**src/rtl/muldiv_unit.sv**
```systemverilog
// Iterative multiply/divide unit: radix-2 shift-add multiply and restoring divide,
// one operation in flight, HI/LO results presented with a one-cycle done pulse.
module muldiv_unit #(
  parameter int WIDTH = 32
) (
  input  logic             clk,
  input  logic             rst,
  input  logic             start,
  input  logic [1:0]       op,
  input  logic [WIDTH-1:0] src_a,
  input  logic [WIDTH-1:0] src_b,
  input  logic             cancel,
  output logic             busy,
  output logic             done,
  output logic [WIDTH-1:0] hi_out,
  output logic [WIDTH-1:0] lo_out,
  output logic             div_zero,
  output logic [2:0]       dbg_state
);

  // Handshake: start is sampled only while idle; busy is high from the cycle after
  // accept until done is pulsed; done marks hi_out/lo_out/div_zero as new for one cycle.

  typedef enum logic [2:0] {
    S_IDLE = 3'd0,
    S_PREP = 3'd1,
    S_CALC = 3'd2,
    S_FIX  = 3'd3,
    S_DONE = 3'd4
  } state_t;

  localparam logic [WIDTH-1:0]   ONE_W    = {{(WIDTH-1){1'b0}}, 1'b1};
  localparam logic [2*WIDTH-1:0] ONE_2W   = {{(2*WIDTH-1){1'b0}}, 1'b1};
  localparam logic [WIDTH-1:0]   CNT_LAST = WIDTH'(WIDTH - 1);

  state_t             r_state;
  logic [1:0]         r_op;
  logic [WIDTH-1:0]   r_a;
  logic [WIDTH-1:0]   r_b;
  logic [WIDTH-1:0]   r_opnd;
  logic [WIDTH-1:0]   r_rem;
  logic [WIDTH-1:0]   r_cnt;
  logic [2*WIDTH-1:0] r_acc;
  logic               r_sign_res;
  logic               r_sign_rem;
  logic               r_dz;

  logic               w_is_div;
  logic               w_is_signed;
  logic               w_neg_a;
  logic               w_neg_b;
  logic               w_b_zero;
  logic [WIDTH-1:0]   w_abs_a;
  logic [WIDTH-1:0]   w_abs_b;
  logic [WIDTH-1:0]   w_addend;
  logic [WIDTH:0]     w_mul_sum;
  logic [WIDTH:0]     w_shift;
  logic [WIDTH:0]     w_diff;
  logic               w_fits;
  logic [2*WIDTH-1:0] w_prod_fix;
  logic [WIDTH-1:0]   w_quo_fix;
  logic [WIDTH-1:0]   w_rem_fix;

  assign w_is_div    = r_op[1];
  assign w_is_signed = ~r_op[0];
  assign w_neg_a     = w_is_signed & r_a[WIDTH-1];
  assign w_neg_b     = w_is_signed & r_b[WIDTH-1];
  assign w_abs_a     = w_neg_a ? (~r_a + ONE_W) : r_a;
  assign w_abs_b     = w_neg_b ? (~r_b + ONE_W) : r_b;
  assign w_b_zero    = (r_b == '0);

  // Multiply: multiplier sits in the low half of r_acc and shifts out LSB first,
  // r_opnd holds the multiplicand added into the high half.
  assign w_addend  = r_acc[0] ? r_opnd : '0;
  assign w_mul_sum = {1'b0, r_acc[2*WIDTH-1:WIDTH]} + {1'b0, w_addend};

  // Divide: dividend shifts out of the low half MSB first while quotient bits
  // shift in; r_opnd holds the divisor.
  assign w_shift = {r_rem, r_acc[WIDTH-1]};
  assign w_diff  = w_shift - {1'b0, r_opnd};
  assign w_fits  = ~w_diff[WIDTH];

  // Sign flags are only ever set for signed ops, so unsigned results pass through.
  assign w_prod_fix = r_sign_res ? (~r_acc + ONE_2W) : r_acc;
  assign w_quo_fix  = r_sign_res ? (~r_acc[WIDTH-1:0] + ONE_W) : r_acc[WIDTH-1:0];
  assign w_rem_fix  = r_sign_rem ? (~r_rem + ONE_W) : r_rem;

  assign dbg_state = r_state;

  always_ff @(posedge clk) begin
    if (rst) begin
      r_state    <= S_IDLE;
      r_op       <= '0;
      r_a        <= '0;
      r_b        <= '0;
      r_opnd     <= '0;
      r_rem      <= '0;
      r_cnt      <= '0;
      r_acc      <= '0;
      r_sign_res <= 1'b0;
      r_sign_rem <= 1'b0;
      r_dz       <= 1'b0;
      busy       <= 1'b0;
      done       <= 1'b0;
      hi_out     <= '0;
      lo_out     <= '0;
      div_zero   <= 1'b0;
    end else begin
      done <= 1'b0;
      case (r_state)
        S_IDLE: begin
          if (start) begin
            r_op    <= op;
            r_a     <= src_a;
            r_b     <= src_b;
            busy    <= 1'b1;
            r_state <= S_PREP;
          end
        end

        S_PREP: begin
          if (cancel) begin
            busy    <= 1'b0;
            r_state <= S_IDLE;
          end else begin
            r_sign_res <= w_neg_a ^ w_neg_b;
            r_sign_rem <= w_neg_a;
            if (w_is_div && w_b_zero) begin
              r_dz    <= 1'b1;
              r_acc   <= {r_a, {WIDTH{1'b1}}};
              r_state <= S_DONE;
            end else begin
              r_dz  <= 1'b0;
              r_cnt <= '0;
              r_rem <= '0;
              if (w_is_div) begin
                r_acc  <= {{WIDTH{1'b0}}, w_abs_a};
                r_opnd <= w_abs_b;
              end else begin
                r_acc  <= {{WIDTH{1'b0}}, w_abs_b};
                r_opnd <= w_abs_a;
              end
              r_state <= S_CALC;
            end
          end
        end

        S_CALC: begin
          if (cancel) begin
            busy    <= 1'b0;
            r_state <= S_IDLE;
          end else begin
            if (w_is_div) begin
              r_acc[WIDTH-1:0] <= {r_acc[WIDTH-2:0], w_fits};
              r_rem            <= w_fits ? w_diff[WIDTH-1:0] : w_shift[WIDTH-1:0];
            end else begin
              r_acc <= {w_mul_sum, r_acc[WIDTH-1:1]};
            end
            r_cnt <= r_cnt + ONE_W;
            if (r_cnt == CNT_LAST) begin
              r_state <= S_FIX;
            end
          end
        end

        S_FIX: begin
          if (cancel) begin
            busy    <= 1'b0;
            r_state <= S_IDLE;
          end else begin
            if (w_is_div) begin
              r_acc <= {w_rem_fix, w_quo_fix};
            end else begin
              r_acc <= w_prod_fix;
            end
            r_state <= S_DONE;
          end
        end

        S_DONE: begin
          done     <= 1'b1;
          hi_out   <= r_acc[2*WIDTH-1:WIDTH];
          lo_out   <= r_acc[WIDTH-1:0];
          div_zero <= r_dz;
          busy     <= 1'b0;
          r_state  <= S_IDLE;
        end

        default: begin
          busy    <= 1'b0;
          r_state <= S_IDLE;
        end
      endcase
    end
  end

endmodule

```
**config.mk**
```make
export PLATFORM = asap7
export DESIGN_NAME = muldiv_unit
export DESIGN_NICKNAME = d
export VERILOG_FILES = /design/src/rtl/muldiv_unit.sv
export SDC_FILE = /design/constraint.sdc
export NUM_CORES = 1
export LEC_CHECK = 0
export ABC_AREA = 1
export BUFFER_PORTS_ARGS = -buffer_cell BUFx2_ASAP7_75t_R
export CAP_MARGIN = 10
export CELL_PAD_IN_SITES_DETAIL_PLACEMENT = 2
export CELL_PAD_IN_SITES_GLOBAL_PLACEMENT = 2
export CORE_UTILIZATION = 43
export CORNER = WC
export CTS_CLUSTER_SIZE = 20
export DETAILED_ROUTE_END_ITERATION = 8
export PLACE_DENSITY_LB_ADDON = 0.1
export SLEW_MARGIN = 5
export SYNTH_ARGS = -nofsm -noshare
export SYNTH_HDL_FRONTEND = slang
export SYNTH_SLANG_ARGS = --single-unit
```
**constraint.sdc**
```tcl
# times in ps, capacitances in fF
create_clock -name clk -period 1135 [get_ports clk]
set_input_delay 56.75 -clock clk [delete_from_list [all_inputs] [get_ports clk]]
set_output_delay 56.75 -clock clk [all_outputs]
set_load 10 [all_outputs]
```
### Yosys cells after proc, flatten, opt, wreduce, memory -nomap -nowiden

Index checks and enable logic that the tools add are counted.

* register bits after elaboration: 299
* output and inout bits: 70

* $add $sub $neg: 8
* equal/unequal tests: 16
* mux-type cells: 36
* bitwise operators: 12
* reductions and logical operators: 15

Operator list (number)
* 32-bit 2-to-1 mux: 15
* 64-bit 2-to-1 mux: 6
* 64-bit one-hot mux with 3 select lines: 1
* 32-bit by 1-bit adder with 32-bit output (second input constant): 5
* 32-bit NOT: 4
* 32-bit one-hot mux with 2 select lines: 2
* 64-bit by 1-bit adder with 64-bit output (second input constant): 1
* 64-bit NOT: 1
* 32-bit by 32-bit adder with 33-bit output: 1
* 33-bit by 32-bit subtractor with 33-bit output: 1
* 32-bit by 5-bit equality test with 1-bit output (second input constant): 1
* 32-bit logical NOT: 1
* 3-bit 2-to-1 mux: 6
* 2-bit inequality test (second input constant): 8
* 3-bit one-hot mux with 4 select lines: 1
* 5-bit AND reduction: 2
* 2-bit AND reduction: 4
* 3-bit by 2-bit equality test with 1-bit output (second input constant): 2
* 3-bit inequality test (second input constant): 2
* 6-bit AND reduction: 1
* 1-bit 2-to-1 mux: 4
* 1-bit NOT: 4
* 4-bit AND reduction: 1
* 3-bit by 1-bit equality test with 1-bit output (second input constant): 1
* 11 further kinds: 12

### Longest topological paths before layout

* depth in word-level cells: 7
* gate-level depth with buffers: 17
* depth with buffers taken out: 15

### Worst setup path before layout

No wires, ideal clock.

* path type: register -> register
* start point: register r_acc[0]
* end point: register r_acc[41]
* data arrival time: 585.3 ps
* required time: 1105.0 ps
* setup slack: 519.7 ps
* stages on the path, launching flop included: 18
* path buffers: 2
* clock period less this slack: 615.3 ps
* cell sequence: DFFHQNx1 -> BUFx6f -> BUFx2 -> NOR2x1 -> NAND2x1 -> INVx1 -> FAx1 -> INVx1 -> AOI211x1 -> NOR2x1 -> AOI21x1 -> INVx1 -> AOI21x1 -> INVx1 -> NAND2x1 -> AND3x1 -> NOR2x1 -> AOI21x1

* longest elaborated chain between the ends: 6
* elaborated cells on any way between the ends: 10
* classes of those cells: 2 x add/sub; 7 x mux; 1 x bitwise

Ends and longest elaborated chain
* start: declaration: line 43 `logic [2*WIDTH-1:0] r_acc;`
* start signal: assignment: line 130 `r_acc <= {r_a, {WIDTH{1'b1}}};`
* start signal: assignment: line 137 `r_acc <= {{WIDTH{1'b0}}, w_abs_a};`
* start signal: assignment: line 140 `r_acc <= {{WIDTH{1'b0}}, w_abs_b};`
* 64-bit NOT: line 84 `assign w_prod_fix = r_sign_res ? (~r_acc + ONE_2W) : r_acc;`
* 64-bit by 1-bit adder with 64-bit output: line 84
* 64-bit 2-to-1 mux: line 84
* 64-bit 2-to-1 mux: line 171 `if (w_is_div) begin`
* 64-bit 2-to-1 mux: line 167 `if (cancel) begin`
* 64-bit one-hot mux with 3 select lines (*): line 110 `case (r_state)`

Mark *: on every way between the ends. The rest lies on a longest branch, timed or not. The select of a mux whose other input is x is not followed.
A chain may end at the register's enable or synchronous reset.

### Worst setup path after layout

* start point: register r_b[0]
* end point: register r_rem[24]

* longest elaborated chain between the ends: 4

Ends and longest elaborated chain
* start: declaration: line 39 `logic [WIDTH-1:0] r_b;`
* start signal: assignment: line 115 `r_b <= src_b;`
* 32-bit logical NOT: line 70 `assign w_b_zero = (r_b == '0);`
* 1-bit logical AND: line 128 `if (w_is_div && w_b_zero) begin`
* 2-bit inequality test (no line)
* 5-bit AND reduction (no line)
* end signal: assignment: line 155 `r_rem <= w_fits ? w_diff[WIDTH-1:0] : w_shift[WIDTH-1:0];`
* end: declaration: line 41 `logic [WIDTH-1:0] r_rem;`

Every way passes these cells.

==> metrics.md <==
| Metric | Value |
|---|---|
| Status | complete, no violations |
| Clock Sinks | between 200 and 300 |
| Place WS | 299 ps |
| Fill count | slightly above 6,000 |
| Vias in the first global route | slightly below 30,000 |
| Max stage delay on crit path | between 100 and 150 ps |
| Slew Limit Headroom | 6.27% |
| Top layer in use | M5 |
| Detail Route Antenna Nets | 0 |
| Count of input and output buffers | around 140 |
| Drt pass-1 iters | 4 |
| M4 WL | 1030 um |
| Synth Instances | 3,488 |
| Residual DRC count | 0 |
| CP endpoint kind | register |
| Sequential share of power | about a third |
| Largest fanout on the critical path | 34 |
| Clk buf depth | 3 |
| Max IR drop VDD | about 0.9 mV |
| Yosys warns | 1 |
| Final setup viols | 0 |
| Cts hold-fix bufs | around 130 |
| FP Rows | 111 |
| Final core occ | between 40% and 50% |
| Clk network pwr share | about 24% |
| CTS Buf Count | 21 |
| Drt wl/cell | between 3 and 4 um |
| Worst-Skew Late Latency | between 100 and 150 ps |
| # diodes | 0 |
| HP Class | input port to register |
| Via count | around 31,000 |
| Final worst slack | roughly 280 ps |
| Combinational Power Share | 41.1% |
| DIE AREA | between 1000 and 1500 um^2 |
| Post-cts repair resize count | 0 |
| Worst Setup Path Type | register to register |
| M3 Wirelength | ~6300 um |
| Synth Register Bits | 299 |
| Syn_nets | approximately 3,600 |
| Chip Width | 32.1 um |
| Fin. max-slew vios | 0 |
| Leakage power figure | around 5300 nW |
| Tot GR Track Use | 14.8% |
| Pint | 514 uW |
| Setup TNS | 0 ps |
| Via density per instance | 8.16 |
| NetSw | around 330 uW |
| Number of max-cap violations | 0 |
| Die Ht | 32.1 um |
| IO Pins | 140 |
| Cell Area, Synth | slightly below 400 um^2 |
| Reg clk slew, reported paths | about 25 ps |
| Sequential element share of the synthesized area | approximately 22% |
| Req. time, crit path | between 1000 and 1500 ps |
| Worst Hold Launch | cancel |
| Net count, final | approximately 3,600 |
| Crit path cell chain | AND4x2 > AND4x1 > NAND3x2 > NOR2x2 > AOI21x1 > BUFx2 > NOR2x2 > INVx2 > BUFx3 > AO21x1 > AOI21x1 |
| RePlAce Congestion | 0.639 |
| Clk root buf | BUFx8 |
| Fin crit period | between 800 and 900 ps |
| TritonCTS clock tree | built |
| Async SR Flop Fraction | 0% |
| Setup bufs post-CTS | 0 |
| Crit path from | r_b[0] |
| Final hold violations | 0 |
| Period utilization | between 70 and 80% |
| DRT Wirelength | approximately 13,000 um |
| Avg Inst Size Synth | around 0.11 um^2 |
| Initial Util | roughly 43% |
| Slowest cell on the critical path | INVx2 |
| Core area | between 900 and 1000 um^2 |
| Wl on M2 | 5450 um |
| H-Tree Depth | 1 |
| Largest net degree at the start of global routing | 105 |
| Crit path DAT | 952 ps |
| Switching Fraction | roughly 39% |
| Grt total ovfl | 0 |
| P&R area growth vs syn | 4.76% |
| Unrepaired setup endpoints after global routing | no |
| Reg-to-Reg Start | r_b[0] |
| Detail Placement HPWL | ~10,000 um |
| Actual slew at the worst max-slew pin | 300 ps |
| PwrDens | about 2100 nW/um^2 |
| Synth cell types | 48 |
| Clk_skew | 14.7 ps |
| Post-synth top flop | DFFHQNx1 |
| Element type at the critical path start | register |
| Ratio of cells with drive above 1 in the final layout | between 20% and 30% |
| F_max | around 1200 MHz |
| Starting DRC count in detailed routing | approximately 640 |
| First-pass GRT wire length | around 19,000 um |
## cell usage in the layout (no fill, tap or decap), drive strengths merged
cell type and count:
OR2 10, AO21 279, AOI22 14, AO22 19, NAND2 405, AOI21 265
AO32 4, AOI211 9, CKINVDC 2, AOI221 3, AND5 6, FA 2
AO221 13, AND3 115, OR4 12, NOR3 21, NOR2 300, XNOR2 40
AO31 1, DFFHQN 299, OA211 81, BUF 336, AND2 122, NAND3 69
OAI21 185, INV 452, OA22 4, OR3 62, OAI22 13, OA21 242
AND4 34, XOR2 127, OR5 3, MAJ 11
## area by class of cell
type                    instances  area (um^2)  area share (%)
well taps                     278         8.11            1.98
repair buffers                307         23.3            5.69
flip-flops and latches        299         87.2            21.3
clock buffers                  29         7.28            1.78
clock inverters                 7         1.15           0.282
inverters                     447         20.0            4.88
multi-input cells            2471          262            64.0
## worst max-delay path, delay by kind of cell (launching register included)
family | cells | cell delay [ps]
and+or+nand+nor | 5 | 304
DFF | 1 | 113
AOI/OAI and AO/OA | 3 | 93
buffers and inverters | 3 | 284
## cells in the mapped netlist (2+ instances only)
master    number  area share [%]
AND2x2       121             2.7
AND3x1       114             2.6
AND4x1        33            0.86
AND5x1         6            0.18
AO21x1       279             6.3
AO221x1       13            0.49
AO22x1        19            0.64
AO32x1         4            0.12
AOI211x1       9            0.40
AOI21x1      265             7.9
AOI221x1       3            0.16
AOI22x1       14            0.52
BUFx2        227             4.2
BUFx3         23            0.52
BUFx4f         8            0.24
BUFx6f        11            0.41
DFFHQNx1     299              22
FAx1           2            0.10
INVx1        435             4.9
INVx2         11            0.16
MAJx2         11            0.37
NAND2x1      396             8.9
NAND2x2        9            0.34
NAND3x1       66             2.7
NAND3x2        3            0.22
NOR2x1       295             6.6
NOR2x2         5            0.19
NOR3x1        21            0.86
OA211x2       81             2.4
OA21x2       242             6.3
OA22x2         4            0.15
OAI21x1      185             5.5
OAI22x1       13            0.49
OR2x2         10            0.22
OR3x1         61             1.4
OR4x1         12            0.31
OR5x1          3           0.090
XNOR2x1        7            0.31
XNOR2x2       33             1.4
XOR2x2       127             5.2
## layer usage
| metal | vias to the layer above | GRT usage [%] |
|---|---|---|
| M1 | 11600 | - |
| M2 | 18200 | 36.0 |
| M3 | 1435 | 30.3 |
| M4 | 143 | 3.11 |
| M5 | 0 | 2.27 |
| M6 | 0 | 0 |
| M7 | - | 0 |
## cells by family after synthesis
family | Yosys count | synth area share (%)
buffers and inverters | 718 | 10.6
AO/OA/AOI/OAI | 1132 | 31.5
XOR/XNOR | 167 | 6.89
AND/OR/NAND/NOR | 1159 | 28.2
adder cells (fa/ha/maj) | 13 | 0.475
flip-flops | 299 | 22.3
## registers in the layout, indices dropped and copies added, names as in the netlist, 2 cells and up
register and flops:
dbg_state 3, hi_out 32, lo_out 32, r_a 32, r_acc 64, r_b 32, r_cnt 32, r_op 2
r_opnd 32, r_rem 32
## power groups by stage
stage / sequential (mW) / combinational [mW] / clock [mW]
3_5_place_dp: 0.302 / 0.340 / 0
5_1_grt: 0.295 / 0.364 / 0.218
6_report: 0.295 / 0.351 / 0.208
2_1_floorplan: 0.291 / 0.302 / 0
3_3_place_gp: 0.301 / 0.335 / 0
4_1_cts: 0.294 / 0.347 / 0.210
## final timing paths
check             cells after the start         end  slack (ps)
setup / recovery                     11   r_rem[24]         282
hold / removal                        4    r_cnt[0]          13
setup reg to reg                     11   r_rem[24]         282
hold reg to reg                       1  lo_out[25]          79
## stage by stage
stage	area, um^2	cells	power, mW	hold WS (ps)
finish	409	3838	0.854	13.4
global route	409	3838	0.877	7.34
CTS	409	3838	0.851	6.12
detailed placement	391	3670	0.642	79.6
global placement	390	3668	0.637	79.2
floorplan	390	3488	0.593	75.6
No activity file was read; power rests on OpenSTA's default activity.
